**config.mk**
```make
export PLATFORM = asap7
export DESIGN_NAME = axi_rd_arbiter
export DESIGN_NICKNAME = d
export VERILOG_FILES = /design/src/rtl/axi_rd_arbiter.sv
export SDC_FILE = /design/constraint.sdc
export NUM_CORES = 1
export LEC_CHECK = 0
export ABC_AREA = 1
export ABC_CLOCK_PERIOD_IN_PS = 310
export BUFFER_PORTS_ARGS = -buffer_cell BUFx4_ASAP7_75t_R
export CAP_MARGIN = 0
export CORE_MARGIN = 1.2
export CORE_UTILIZATION = 30
export CORNER = BC
export DETAILED_ROUTE_END_ITERATION = 8
export MAX_ROUTING_LAYER = M5
export PLACE_DENSITY = 0.63
export SLEW_MARGIN = 5
export SYNTH_ARGS = -nofsm -noshare
export SYNTH_HDL_FRONTEND = slang
export SYNTH_SLANG_ARGS = --single-unit
export TNS_END_PERCENT = 100
```
**constraint.sdc**
```tcl
# times in ps, capacitances in fF
create_clock -name clk -period 310 [get_ports clk]
set_input_delay 62 -clock clk [delete_from_list [all_inputs] [get_ports clk]]
set_output_delay 62 -clock clk [all_outputs]
set_load 5 [all_outputs]
```
**src/rtl/axi_rd_arbiter.sv**
```systemverilog
// -----------------------------------------------------------------------------
// axi_rd_arbiter
//   Shares one AXI4 read channel (AR/R) between instruction fetch (IF) and the
//   data-memory load path (MEM). Requests are held levels. Simultaneous requests
//   are resolved round-robin. Each grant issues one single-beat read, and the
//   data returns to the owner as a one-cycle rvalid pulse. At most one
//   transaction is outstanding.
//
// Ports
//   clk, rst_n                    clock, asynchronous active-low reset
//   if_req_i/addr_i/size_i        IF read request (held until if_rvalid_o)
//   if_rvalid_o/rdata_o/rerr_o    IF response pulse, data and error flag
//   mem_*                         same set of signals for the MEM load path
//   axi_ar_*                      AXI4 read-address channel (master side)
//   axi_r_*                       AXI4 read-data channel (master side)
// -----------------------------------------------------------------------------
module axi_rd_arbiter #(
  parameter int ADDR_W = 32,
  parameter int DATA_W = 64,
  parameter int ID_W   = 4,
  parameter int USER_W = 1
) (
  input  logic              clk,
  input  logic              rst_n,
  // instruction fetch
  input  logic              if_req_i,
  input  logic [ADDR_W-1:0] if_addr_i,
  input  logic [2:0]        if_size_i,
  output logic              if_rvalid_o,
  output logic [DATA_W-1:0] if_rdata_o,
  output logic              if_rerr_o,
  // data-memory load path
  input  logic              mem_req_i,
  input  logic [ADDR_W-1:0] mem_addr_i,
  input  logic [2:0]        mem_size_i,
  output logic              mem_rvalid_o,
  output logic [DATA_W-1:0] mem_rdata_o,
  output logic              mem_rerr_o,
  // AXI read address channel
  output logic              axi_ar_valid_o,
  input  logic              axi_ar_ready_i,
  output logic [ADDR_W-1:0] axi_ar_addr_o,
  output logic [ID_W-1:0]   axi_ar_id_o,
  output logic [7:0]        axi_ar_len_o,
  output logic [2:0]        axi_ar_size_o,
  output logic [1:0]        axi_ar_burst_o,
  output logic              axi_ar_lock_o,
  output logic [3:0]        axi_ar_cache_o,
  output logic [2:0]        axi_ar_prot_o,
  output logic [3:0]        axi_ar_qos_o,
  output logic [3:0]        axi_ar_region_o,
  output logic [USER_W-1:0] axi_ar_user_o,
  // AXI read data channel
  output logic              axi_r_ready_o,
  input  logic              axi_r_valid_i,
  input  logic [1:0]        axi_r_resp_i,
  input  logic [DATA_W-1:0] axi_r_data_i,
  input  logic              axi_r_last_i,
  input  logic [ID_W-1:0]   axi_r_id_i,
  input  logic [USER_W-1:0] axi_r_user_i
);

  typedef enum logic [1:0] {IDLE, ADDR, DATA, RESP} state_t;
  typedef enum logic {OWN_IF = 1'b0, OWN_MEM = 1'b1} owner_t;

  state_t            state, state_nxt;
  owner_t            owner, last_gnt, winner;
  logic [ADDR_W-1:0] addr_q;
  logic [2:0]        size_q;
  logic [DATA_W-1:0] data_q;
  logic              err_q;
  logic [ID_W-1:0]   issued_id;
  logic              any_req;
  logic              r_done;
  logic              unused_r_user;

  assign unused_r_user = ^axi_r_user_i;

  assign any_req = if_req_i | mem_req_i;
  // MEM wins when it is alone, or on a tie when IF was granted last.
  assign winner  = (mem_req_i && (!if_req_i || last_gnt == OWN_IF)) ? OWN_MEM : OWN_IF;
  // The AR id doubles as the owner tag; the R id is checked against it.
  assign issued_id = (owner == OWN_MEM) ? ID_W'(1) : '0;
  // Non-last beats are accepted but only the last one carries the result.
  assign r_done    = axi_r_valid_i & axi_r_last_i;

  // NOTE: sequential state uses non-blocking assignments so every flop samples
  // pre-edge values regardless of process ordering.
  always_ff @(posedge clk or negedge rst_n) begin
    if (!rst_n) state <= IDLE;
    else        state <= state_nxt;
  end

  // NOTE: the default assignment first keeps this block free of inferred latches.
  always_comb begin
    state_nxt = state;
    case (state)
      IDLE:    if (any_req)        state_nxt = ADDR;
      ADDR:    if (axi_ar_ready_i) state_nxt = DATA;
      DATA:    if (r_done)         state_nxt = RESP;
      RESP:                        state_nxt = IDLE;
      default:                     state_nxt = IDLE;
    endcase
  end

  always_ff @(posedge clk or negedge rst_n) begin
    if (!rst_n) begin
      owner    <= OWN_IF;
      last_gnt <= OWN_MEM;   // so the first tie after reset goes to IF
      addr_q   <= '0;
      size_q   <= '0;
      data_q   <= '0;
      err_q    <= 1'b0;
    end else begin
      // Requests are only looked at in IDLE; the AR payload is frozen after.
      if (state == IDLE && any_req) begin
        owner    <= winner;
        last_gnt <= winner;
        addr_q   <= (winner == OWN_MEM) ? mem_addr_i : if_addr_i;
        size_q   <= (winner == OWN_MEM) ? mem_size_i : if_size_i;
      end
      if (state == DATA && r_done) begin
        data_q <= axi_r_data_i;
        err_q  <= (axi_r_resp_i != 2'b00) | (axi_r_id_i != issued_id);
      end
    end
  end

  // Handshake outputs decode the state register only.
  assign axi_ar_valid_o  = (state == ADDR);
  assign axi_ar_addr_o   = addr_q;
  assign axi_ar_id_o     = issued_id;
  assign axi_ar_size_o   = size_q;
  assign axi_ar_len_o    = 8'd0;
  assign axi_ar_burst_o  = 2'b01;
  assign axi_ar_lock_o   = 1'b0;
  assign axi_ar_cache_o  = 4'b0010;
  assign axi_ar_prot_o   = 3'b000;
  assign axi_ar_qos_o    = 4'd0;
  assign axi_ar_region_o = 4'd0;
  assign axi_ar_user_o   = '0;

  assign axi_r_ready_o   = (state == DATA);

  // Data and error are gated so the non-owner always sees zeros.
  assign if_rvalid_o  = (state == RESP) && (owner == OWN_IF);
  assign mem_rvalid_o = (state == RESP) && (owner == OWN_MEM);
  assign if_rdata_o   = if_rvalid_o  ? data_q : '0;
  assign mem_rdata_o  = mem_rvalid_o ? data_q : '0;
  assign if_rerr_o    = if_rvalid_o  & err_q;
  assign mem_rerr_o   = mem_rvalid_o & err_q;

endmodule

```
# Word level (Yosys, flattened, before mapping)
# Index checks and enable logic that the tools add are counted.
# W data, S select, Z words.
[word_totals]
reg_bits = 104
in_bits = 148
out_inout_bits = 200
[op_classes]
eq_ne = 7
n_mux = 10
bitwise_logic = 7
reduce_logical = 10
[op_table]
columns = ["cell", "count"]
rows = [
  ["$mux W64", 2],
  ["$mux W32", 1],
  ["$pmux W2 S4", 1],
  ["$mux W2", 3],
  ["$logic_and A1 B1 Y1", 5],
  ["$eq A2 B2 Y1 const B", 2],
  ["$ne A2 B1 Y1 const B", 2],
  ["$ne A4 B1 Y1", 1],
  ["$and A1 B1 Y1", 3],
  ["$mux W3", 1],
  ["$reduce_and A3 Y1", 1],
  ["$eq A2 B1 Y1 const B", 1],
  ["$logic_not A2 Y1", 1],
  ["$mux W1", 2],
  ["$ne A2 B2 Y1 const B", 1],
  ["$not A1 Y1", 2],
  ["$or A1 B1 Y1", 2],
  ["$reduce_bool A2 Y1", 1],
  ["$logic_not A1 Y1", 1],
  ["$logic_or A1 B1 Y1", 1],
]

# Depth between registers and ports, before layout
# Gate-level depths: netlist (run 1).
[depth]
word_depth = 5
ltp_mapped = 7
mapped_depth_nobuf = 5

# Worst setup path before layout (run 1)
# OpenSTA, ideal clock, no wires.
[synth_timing]
path_kind = "register to output"
startpoint = "reg state[1]"
endpoint = "out mem_rdata_o[12]"
t_arrival_ps = 149.3
path_slack_ps = 98.7
stages_incl_launch_ff = 6
path_cell_list = "DFFASRHQNx1 NOR2x1 NAND2x1 BUFx6f BUFx12f NOR2x2"
[synth_between]
elab_chain_len = 3
[synth_rtl]
columns = ["item", "line_no", "source"]
rows = [
  ["from (decl)", "66", "state_t state, state_nxt;"],
  ["from (signal assigned)", "91", "else state <= state_nxt;"],
  ["$eq A2 B2 Y1", "147", "assign mem_rvalid_o = (state == RESP) && (owner == OWN_MEM);"],
  ["$logic_and A1 B1 Y1", "147", ""],
  ["$mux W64", "149", "assign mem_rdata_o = mem_rvalid_o ? data_q : '0;"],
  ["to (decl)", "37", "output logic [DATA_W-1:0] mem_rdata_o,"],
]
# Every way passes these cells.

# Worst setup path after layout (run 1)
[layout_timing]
startpoint = "reg state[0]"
endpoint = "out if_rdata_o[16]"
[layout_between]
elab_chain_len = 3
[layout_rtl]
columns = ["item", "line_no", "source"]
rows = [
  ["$eq A2 B2 Y1", "146", "assign if_rvalid_o = (state == RESP) && (owner == OWN_IF);"],
  ["$logic_and A1 B1 Y1", "146", ""],
  ["$mux W64", "148", "assign if_rdata_o = if_rvalid_o ? data_q : '0;"],
  ["to (decl)", "30", "output logic [DATA_W-1:0] if_rdata_o,"],
]
# Every way passes these cells.

==> results.json, run 1 <==
{
  "tns_ps": 0,
  "cts_buffers": 9,
  "drv_cap": 0,
  "yosysWarnings": 1,
  "ios": 348,
  "grt_start_max_net_pins": 65,
  "path_cells": "NOR2x1, NAND2x2, BUFx10, NOR2x1, BUFx4",
  "relSlewSlack_pct": 59.03,
  "powerDensity_nw_per_um2": 25080,
  "irDropWorstVdd_mv": 4.179,
  "diodes": 0,
  "finalHoldViolCount": 0,
  "finalCritPeriodShare_pct": 98.54,
  "grt_pass1_wl_um": 4187,
  "fmax_mhz": 3273,
  "ctsHtreeMaxLevel": 3,
  "rr_worst_depth": 6,
  "num_vias": 7441,
  "synth-seq-area-share_pct": 39.74,
  "worstReg2RegEnd": "axi_ar_addr_o[20]",
  "clkPwrFrac_pct": 8.8,
  "comb_power_share_pct": 56.4,
  "grt_overflow_total": 0,
  "first_global_vias": 7249,
  "drive_gt1_share_pct": 40.18,
  "cts.clk_slew.worst_paths_ps": 24,
  "nNetsFinal": 1273,
  "cp-end-kind": "primary output",
  "fillers": 1679,
  "run_status": "complete, no violations",
  "cts_tree": "built",
  "cp.required_ps": 248,
  "clockBufferDepth": 2,
  "leakagePower_nw": 67.67,
  "place_inst": 1239,
  "path_class": "reg2out",
  "wl_per_cell_um": 2.155,
  "core_area_sq_um": 322.4,
  "first_pass_iters": 4,
  "grtUsageTotal_pct": 10.14,
  "setup_viol": 0,
  "slew_viol_final": 0,
  "slowest_stage": "DFFASRHQNx1",
  "finalWeightedCongestion": 0.5989,
  "crit_path_frequent_cell": "NOR2x1",
  "drc": 0,
  "syn_avg_cell_area_sq_um": 0.1382,
  "period_needed_ps": 305.5,
  "ant_nets": 0,
  "start_util_pct": 30.77,
  "ys_ff_latch": 104,
  "clock_skew_ps": 3.542,
  "tightest_slew_ps": 131.1,
  "via_per_inst": 5.896,
  "synth_cells": 718,
  "intPower_mw": 1.804,
  "pwr-share-seq_pct": 34.8,
  "arrival_ps": 243,
  "slowest_delay_ps": 58,
  "yosysUniqueCellTypes": 24,
  "clkLatencyLatePin_ps": 50,
  "rrSetupSlack_ps": 121,
  "drt_iter0_drc": 125,
  "die_y_um": 20.58,
  "p_sw_share_pct": 47.60,
  "synth_area_sq_um": 99.20,
  "syn2layout_area_growth_pct": 38.43,
  "dp_hpwl_um": 2117,
  "finalPower_mw": 3.444,
  "startpoint_type": "flip-flop",
  "cts.sinks": 104,
  "rsz0062_at_grt": "false",
  "cts.hold.buffers_added": 0,
  "dieArea_sq_um": 423.7,
  "port-buffer-count": 316,
  "finalNonFillerCells": 1262,
  "die-width_um": 20.58,
  "timing.rr.start": "state[1]",
  "rows": 66,
  "critPathMaxFanout": 30,
  "p_sw_mw": 1.639,
  "routed_wl_um": 2719,
  "cts-root-buf": "BUFx4",
  "hp-class": "in2async"
}
[layout make-up]
class	count	area [sq um]	share of cell area [%]
inverter	110	4.943	3.599
clock buffer	13	1.516	1.104
timing repair buffer	344	35.43	25.80
tap	132	3.849	2.803
clock inverter	3	0.2770	0.2017
multi-input combinational	422	46.03	33.52
sequential	104	39.42	28.71
tie	134	5.861	4.268
[layout by cell type (no fill, tap or decap)]
| cell type | count |
|---|---|
| AOI21x1 | 3 |
| XNOR2x2 | 1 |
| BUFx4f | 1 |
| NOR2x1 | 92 |
| NAND2x2 | 4 |
| TIELOx1 | 28 |
| INVx5 | 1 |
| OAI21x1 | 136 |
| BUFx2 | 1 |
| OA21x2 | 1 |
| NAND3x1 | 1 |
| BUFx3 | 16 |
| BUFx10 | 1 |
| AND3x1 | 1 |
| INVx4 | 3 |
| NAND2x1 | 37 |
| AND2x2 | 2 |
| BUFx4 | 325 |
| INVx1 | 104 |
| INVx2 | 4 |
| BUFx8 | 3 |
| INVx3 | 1 |
| BUFx6f | 10 |
| AO21x1 | 64 |
| DFFASRHQNx1 | 104 |
| NOR2x2 | 80 |
| TIEHIx1 | 106 |
[worst max-delay path by stage]
stage / slack, ps / depth (start not counted) / end / start
6_report: 5 / 5 / if_rdata_o[16] / state[0]
5_1_grt: 0.07 / 5 / if_rdata_o[20] / state[0]
4_1_cts: 6 / 5 / if_rdata_o[16] / state[0]
3_5_place_dp: 42 / 5 / mem_rdata_o[37] / state[1]
3_3_place_gp: 41 / 5 / mem_rdata_o[37] / state[1]
2_1_floorplan: 99 / 5 / mem_rdata_o[12] / state[1]
[cell families (layout without fill, tap and decap cells)]
family          count (synthesis)  in the layout  share of synthesized area [%]
flops                         104            104                          39.74
buf+inv                       190            470                          13.89
xor+xnor                        1              1                         0.1617
simple gates                  217            217                          24.03
compound gates                204            204                          22.09
other cells                     2            134                        0.08818
[power by group through the flow]
stage / Sequential, mW / Clock (mW) / Combinational, mW
after detailed placement: 1.22 / 0 / 1.93
after floorplan: 1.18 / 0 / 1.51
after global placement: 1.22 / 0 / 1.93
final: 1.20 / 0.303 / 1.94
after global routing: 1.22 / 0.326 / 2.04
after CTS: 1.20 / 0.310 / 1.96
[stage by stage]
| stage | hold WS (ps) | setup WS [ps] | area, sq um | utilization, % |
|---|---|---|---|---|
| 6_report | 20.21 | 4.515 | 137.3 | 42.60 |
| 5_1_grt | 20.24 | 0.07139 | 137.3 | 42.60 |
| 4_1_cts | 21.78 | 6.445 | 137.3 | 42.58 |
| 3_5_place_dp | 38.78 | 41.57 | 134.8 | 41.81 |
| 3_3_place_gp | 38.66 | 40.90 | 134.8 | 41.81 |
| 2_1_floorplan | 36.21 | 98.68 | 105.0 | - |
[per-layer routing]
layer / GRT usage, % / routed length [um] / up-vias
M2: 17.43 / 1051 / 3874
M5: 2.880 / 158 / 0
M6: - / 0 / 0
M1: - / - / 2851
M3: 13.17 / 1124 / 542
M7: - / 0 / -
M4: 5.259 / 385 / 174
[flip-flops by register name, summed over array words and instances, names as in the netlist]
signal,count
err_q,1
state,2
axi_ar_addr_o,32
axi_ar_size_o,3
owner,1
data_q,64
last_gnt,1
[timing repair]
item,in CTS,in global routing
resized for setup,2,2
gates cloned,0,0
setup buffers,7,0
endpoints found under the setup margin,80,19
pin swaps,1,0
[Yosys cell counts]
master | instances | share of area (%)
XNOR2x2 | 1 | 0.16
BUFx3 | 6 | 0.53
BUFx12f | 10 | 2.6
NOR2x2 | 80 | 12
INVx4 | 1 | 0.088
BUFx6f | 11 | 1.6
NAND2x1 | 39 | 3.4
INVx2 | 4 | 0.24
AOI21x1 | 3 | 0.35
AND2x2 | 2 | 0.18
NAND2x2 | 2 | 0.29
AND3x1 | 1 | 0.088
TIELOx1 | 1 | 0.044
DFFASRHQNx1 | 104 | 40
INVx1 | 104 | 4.6
NOR2x1 | 92 | 8.1
OAI21x1 | 136 | 16
INVx3 | 1 | 0.073
NAND3x1 | 1 | 0.16
OA21x2 | 1 | 0.10
AO21x1 | 64 | 5.6
BUFx4f | 5 | 0.59
TIEHIx1 | 1 | 0.044
BUFx2 | 48 | 3.5
[worst max-delay path, delay by kind of cell (launching register included)]
kind / cells / cell delay (ps)
buf+inv: 2 / 53
simple gates: 3 / 58
flops: 1 / 58
Note: power is estimated with default switching activity, not from simulation.
==> run 2, diff against run 1 <==
--- a/config.mk
+++ b/config.mk
@@ -6,9 +6,9 @@
 export NUM_CORES = 1
 export LEC_CHECK = 0
 export ABC_AREA = 1
-export ABC_CLOCK_PERIOD_IN_PS = 310
+export ABC_CLOCK_PERIOD_IN_PS = 290
 export BUFFER_PORTS_ARGS = -buffer_cell BUFx4_ASAP7_75t_R
-export CAP_MARGIN = 0
+export CAP_MARGIN = 20
 export CORE_MARGIN = 1.2
 export CORE_UTILIZATION = 30
 export CORNER = BC
==> constraint.sdc (replaced) <==
# times in ps, capacitances in fF
create_clock -name clk -period 290 [get_ports clk]
set_input_delay 58 -clock clk [delete_from_list [all_inputs] [get_ports clk]]
set_output_delay 58 -clock clk [all_outputs]
set_load 5 [all_outputs]
==> results.json, run 2 (synthesis results as in run 1) <==
{
  "run_status": "complete, no violations",
  "hp-class": "in2async",
  "largest_register": "data_q",
  "grt_overflow_total": 0,
  "cts_tree": "built",
  "path_class": "reg2out",
  "syn2layout_area_growth_pct": 38.36,
  "timing.rr.start": "state[0]",
  "timing.final.ws_setup_ps": 11.54,
  "wl_per_cell_um": 2.131,
  "wl_m2_um": 1059,
  "wl_m3_um": 1107,
  "cp-end-kind": "primary output",
  "largest_register_ff_count": 64,
  "arrival_ps": 220,
  "cts.sinks": 104,
  "rows": 66,
  "finalPower_mw": 3.662,
  "dieArea_sq_um": 423.7,
  "m4_length_um": 361,
  "whs_ps": 12.19,
  "grt_start_max_net_pins": 46,
  "die_y_um": 20.58,
  "cts_buffers": 9,
  "via_per_inst": 5.842,
  "comb_power_share_pct": 57.1,
  "final_common_cell": "BUFx4",
  "rrSetupSlack_ps": 98,
  "finalHoldViolCount": 0,
  "routed_wl_um": 2689,
  "clkLatencyLatePin_ps": 49,
  "dp_hpwl_um": 2146,
  "ant_nets": 0,
  "leakagePower_nw": 67.45,
  "grt_pass1_wl_um": 4129,
  "crit_start": "state[1]",
  "fmax_mhz": 3591,
  "worstReg2RegEnd": "err_q",
  "relSlewSlack_pct": 60.93,
  "first_pass_iters": 4,
  "startpoint_type": "flip-flop",
  "diodes": 0,
  "crit_path_end": "if_rerr_o",
  "rsz0062_at_grt": "false",
  "clock_skew_ps": 3.141,
  "p_sw_share_pct": 47.90,
  "num_vias": 7373,
  "port-buffer-count": 316,
  "ios": 348,
  "drc": 0,
  "cts.clk_slew.worst_paths_ps": 24,
  "finalWeightedCongestion": 0.5860,
  "clkPwrFrac_pct": 8.0,
  "tns_ps": 0,
  "intPower_mw": 1.908,
  "setup_viol": 0,
  "grtUsageTotal_pct": 9.975,
  "mostFrequentLayoutCells": "325 x BUFx4, 136 x OAI21x1, 106 x TIEHIx1, 104 x INVx1, 104 x DFFASRHQNx1",
  "ctsHtreeMaxLevel": 3,
  "pre_cts_ws_ps": 31.21,
  "powerDensity_nw_per_um2": 26680,
  "drv_cap": 0,
  "die-width_um": 20.58,
  "slew_viol_final": 0,
  "period_needed_ps": 278.5,
  "tightest_slew_ps": 125.0,
  "drive_gt1_share_pct": 40.18,
  "critPathMaxFanout": 16,
  "nNetsFinal": 1274,
  "first_global_vias": 7175,
  "pwr-share-seq_pct": 34.9,
  "start_util_pct": 30.77,
  "rr_worst_depth": 7,
  "cts-root-buf": "BUFx4",
  "clockBufferDepth": 2,
  "cts.hold.buffers_added": 0,
  "p_sw_mw": 1.754,
  "cp.required_ps": 232,
  "irDropWorstVdd_mv": 4.209,
  "drt_iter0_drc": 108,
  "core_area_sq_um": 322.4,
  "finalCritPeriodShare_pct": 96.02
}
-- run 2: cell count changes in the layout (fill, tap and decap cells not counted) --
cell | previous run | this run
BUFx3 | 16 | 18
BUFx8 | 3 | 1
BUFx10 | 1 | 0
INVx3 | 1 | 2
BUFx6f | 10 | 8
BUFx12f | 0 | 2
-- run 2: cell type report --
cell class	instances	area, sq um
inverters	110	4.943
clock buffers	11	1.166
repair buffers	345	35.63
tie cells	134	5.861
multi-input cells	422	46.03
flip-flops and latches	104	39.42
clock inverters	4	0.3499
fillers	1687	185.1
well taps	132	3.849
-- run 2: repair_timing --
action / 4_1_cts / 5_1_grt
setup buffers: 4 / 1
endpoints found under the setup margin: 124 / 29
hold endpoints to repair: 0 / 0
pin swaps: 1 / 1
resized for setup: 0 / 6
gates cloned: 0 / 0
-- run 2: worst max-delay path, cell delays in order (launching register included) --
cell         delay (ps)
DFFASRHQNx1          47
NOR2x1               21
NAND2x2              27
BUFx12f              24
NOR2x1               11
BUFx4                23
-- run 2: layer usage --
metal	global-route usage [%]	vias to the layer above	part of all wire, %
M5	2.956	0	6.0
M7	-	-	0
M3	13.02	517	41
M2	17.34	3843	39
M1	-	2852	-
M6	-	0	0
M4	4.752	161	13
-- run 2: worst min path at each step --
stage	from	to	cells past startpoint
after floorplan	rst_n	last_gnt	0
after global routing	rst_n	data_q[48]	1
after detailed placement	last_gnt	last_gnt	1
after global placement	last_gnt	last_gnt	1
final	rst_n	data_q[36]	1
after CTS	rst_n	data_q[48]	1
-- run 2: power groups by stage --
stage	combinational [mW]	sequential [mW]	clock [mW]
2_1_floorplan	1.62	1.26	0
3_3_place_gp	2.07	1.30	0
3_5_place_dp	2.08	1.31	0
4_1_cts	2.10	1.28	0.301
5_1_grt	2.19	1.30	0.316
6_report	2.09	1.28	0.293
-- run 2: per-stage QoR --
step	instances	cell area (sq um)	util, %
floorplan	850	105.0	-
global placement	1242	135.0	41.89
detailed placement	1242	135.0	41.89
CTS	1261	136.9	42.47
global route	1262	137.3	42.58
finish	1262	137.3	42.58
==> run 3, diff against run 2 <==
--- a/config.mk
+++ b/config.mk
@@ -5,7 +5,6 @@
 export SDC_FILE = /design/constraint.sdc
 export NUM_CORES = 1
 export LEC_CHECK = 0
-export ABC_AREA = 1
 export ABC_CLOCK_PERIOD_IN_PS = 290
 export BUFFER_PORTS_ARGS = -buffer_cell BUFx4_ASAP7_75t_R
 export CAP_MARGIN = 20
@@ -14,7 +13,6 @@
 export CORNER = BC
 export DETAILED_ROUTE_END_ITERATION = 8
 export MAX_ROUTING_LAYER = M5
-export PLACE_DENSITY = 0.63
 export SLEW_MARGIN = 5
 export SYNTH_ARGS = -nofsm -noshare
 export SYNTH_HDL_FRONTEND = slang
==> results.json, run 3 <==
{
  "run_status": "complete, no violations",
  "core_area_sq_um": 273.9,
  "die-width_um": 19.13,
  "wl_m2_um": 951,
  "ant_nets": 0,
  "port-buffer-count": 316,
  "synthTopCellsByCount": "194 x NOR2x1, 104 x DFFASRHQNx1, 102 x AO21x1, 46 x BUFx2, 43 x INVx1",
  "grt_pass1_wl_um": 3569,
  "fmax_mhz": 3656,
  "arrival_ps": 216,
  "drive_gt1_share_pct": 42.27,
  "rr_worst_depth": 5,
  "relSlewSlack_pct": 42.10,
  "wl_per_cell_um": 2.113,
  "synth_area_sq_um": 83.92,
  "clockBufferDepth": 2,
  "slew_viol_final": 0,
  "tns_ps": 0,
  "async_reset_ff_share_pct": 100.0,
  "synth_most_common_cell": "NOR2x1",
  "tightest_slew_ps": 185.3,
  "critPathMaxFanout": 27,
  "syn_avg_cell_area_sq_um": 0.1383,
  "m4_length_um": 292,
  "rsz0062_at_grt": "false",
  "first_pass_iters": 4,
  "finalNonFillerCells": 1137,
  "worstReg2RegEnd": "axi_ar_addr_o[4]",
  "finalCritPeriodShare_pct": 94.31,
  "largest_register_ff_count": 64,
  "ys_ff_latch": 104,
  "cts.sinks": 104,
  "num_vias": 6688,
  "startpoint_type": "flip-flop",
  "comb_power_share_pct": 53.7,
  "ios": 348,
  "ctsHtreeMaxLevel": 3,
  "whs_ps": 21.66,
  "place_inst": 1119,
  "synth_area_leaders": "DFFASRHQNx1 47%, NOR2x1 20%, AO21x1 11%",
  "finalPower_mw": 3.278,
  "routed_wl_um": 2403,
  "largest_register": "data_q",
  "synth_cells": 607,
  "fillers": 1459,
  "cts_tree": "built",
  "first_global_vias": 6260,
  "hp-class": "in2async",
  "cts.hold.buffers_added": 0,
  "yosysUniqueCellTypes": 23,
  "nNetsFinal": 1159,
  "irDropWorstVdd_mv": 8.498,
  "path_class": "reg2out",
  "drc": 0,
  "wl_m3_um": 931,
  "powerDensity_nw_per_um2": 26780,
  "synth_area_leader_cell": "DFFASRHQNx1",
  "via_per_inst": 5.882,
  "post_cts_resized": 0,
  "diodes": 0,
  "cts-root-buf": "BUFx4",
  "drv_cap": 0,
  "cp.required_ps": 232,
  "setup_viol": 0,
  "mostFrequentLayoutCells": "325 x BUFx4, 194 x NOR2x1, 106 x TIEHIx1, 104 x DFFASRHQNx1, 102 x AO21x1",
  "yosysWarnings": 1,
  "clkLatencyLatePin_ps": 50,
  "grt_start_max_net_pins": 58,
  "dieArea_sq_um": 365.8,
  "leakagePower_nw": 63.83,
  "intPower_mw": 1.925,
  "dp_hpwl_um": 1897,
  "cp-end-kind": "primary output",
  "clock_skew_ps": 3.487,
  "clkPwrFrac_pct": 8.5,
  "grtUsageTotal_pct": 10.16,
  "synth-seq-area-share_pct": 46.98,
  "cts.clk_slew.worst_paths_ps": 23,
  "finalHoldViolCount": 0,
  "timing.rr.start": "state[1]",
  "drt_iter0_drc": 134,
  "p_sw_share_pct": 41.29,
  "cts_buffers": 9,
  "start_util_pct": 30.64,
  "finalWeightedCongestion": 0.5639,
  "grt_overflow_total": 0,
  "synthFlopType": "DFFASRHQNx1",
  "final_common_cell": "BUFx4",
  "die_y_um": 19.13,
  "syn2layout_area_growth_pct": 45.88,
  "pwr-share-seq_pct": 37.8,
  "rrSetupSlack_ps": 72,
  "synth_top_cell_area_share_pct": 46.98,
  "period_needed_ps": 273.5,
  "rows": 61,
  "p_sw_mw": 1.353
}
## run 3: changes by cell type after synthesis, sizes merged, moves of 3 or more
cell and change:
INV -66, NAND2 -40, OA22 +36, OAI21 -135
OR3 +3, BUF -7, AO21 +38, NOR2 +22
AND2 +36
## run 3: critical path, stage by stage (launching register included)
cell,delay (ps)
DFFASRHQNx1,50
OR3x2,31
BUFx3,34
NOR2x1,14
BUFx4,24
## run 3: power by group through the flow
stage	Combinational [mW]	Sequential, mW	Clock [mW]
4_1_cts	1.77	1.25	0.288
5_1_grt	1.84	1.26	0.303
3_5_place_dp	1.75	1.27	0
6_report	1.76	1.24	0.278
3_3_place_gp	1.75	1.27	0
2_1_floorplan	1.27	1.23	0
## run 3: layer usage
metal,share of wire (%),vias up,GRT usage (%)
M6,0,0,-
M4,12,192,4.345
M1,-,2569,-
M2,40,3435,17.83
M5,9.4,0,4.644
M7,0,-,-
M3,39,492,12.34
## run 3: timing repair
item	4_1_cts	5_1_grt
hold endpoints to repair	0	0
setup buffers	2	1
endpoints found under the setup margin	76	25
cloned	0	0
pin swaps	1	0
## run 3: kinds of logic after synthesis
logic type / after synthesis / share of synthesized area, %
XOR/XNOR: 1 / 0.1911
flip-flops: 104 / 46.98
AO/OA/AOI/OAI: 143 / 17.56
buffers and inverters: 117 / 10.09
other: 2 / 0.1042
AND/OR/NAND/NOR: 240 / 25.07
## run 3: area by class of cell
| type | count | area (sq um) | area share, % |
|---|---|---|---|
| Multi-Input combinational cell | 384 | 35.98 | 29.39 |
| Clock inverter | 4 | 0.3645 | 0.2977 |
| Timing Repair Buffer | 334 | 34.23 | 27.96 |
| Tap cell | 122 | 3.558 | 2.906 |
| Inverter | 44 | 1.939 | 1.584 |
| Tie cell | 134 | 5.861 | 4.787 |
| Clock buffer | 11 | 1.064 | 0.8694 |
| Sequential cell | 104 | 39.42 | 32.20 |
## run 3: stage by stage
stage	worst slack, ps	util (%)	area (sq um)
floorplan	72.46	-	89.70
global placement	48.28	44.08	120.7
detailed placement	49.70	44.08	120.7
CTS	1.970	44.66	122.3
global route	4.658	44.69	122.4
finish	16.49	44.69	122.4
## run 3: how the worst max path moves through the flow
stage                 endpoint     start  cells past startpoint  slack, ps
3_3_place_gp    if_rdata_o[38]  state[1]                      4         48
6_report       mem_rdata_o[41]     owner                      4         16
2_1_floorplan  mem_rdata_o[12]  state[1]                      4         72
3_5_place_dp    if_rdata_o[58]  state[1]                      4         50
5_1_grt        mem_rdata_o[55]     owner                      4          5
4_1_cts        mem_rdata_o[41]  state[0]                      4          2
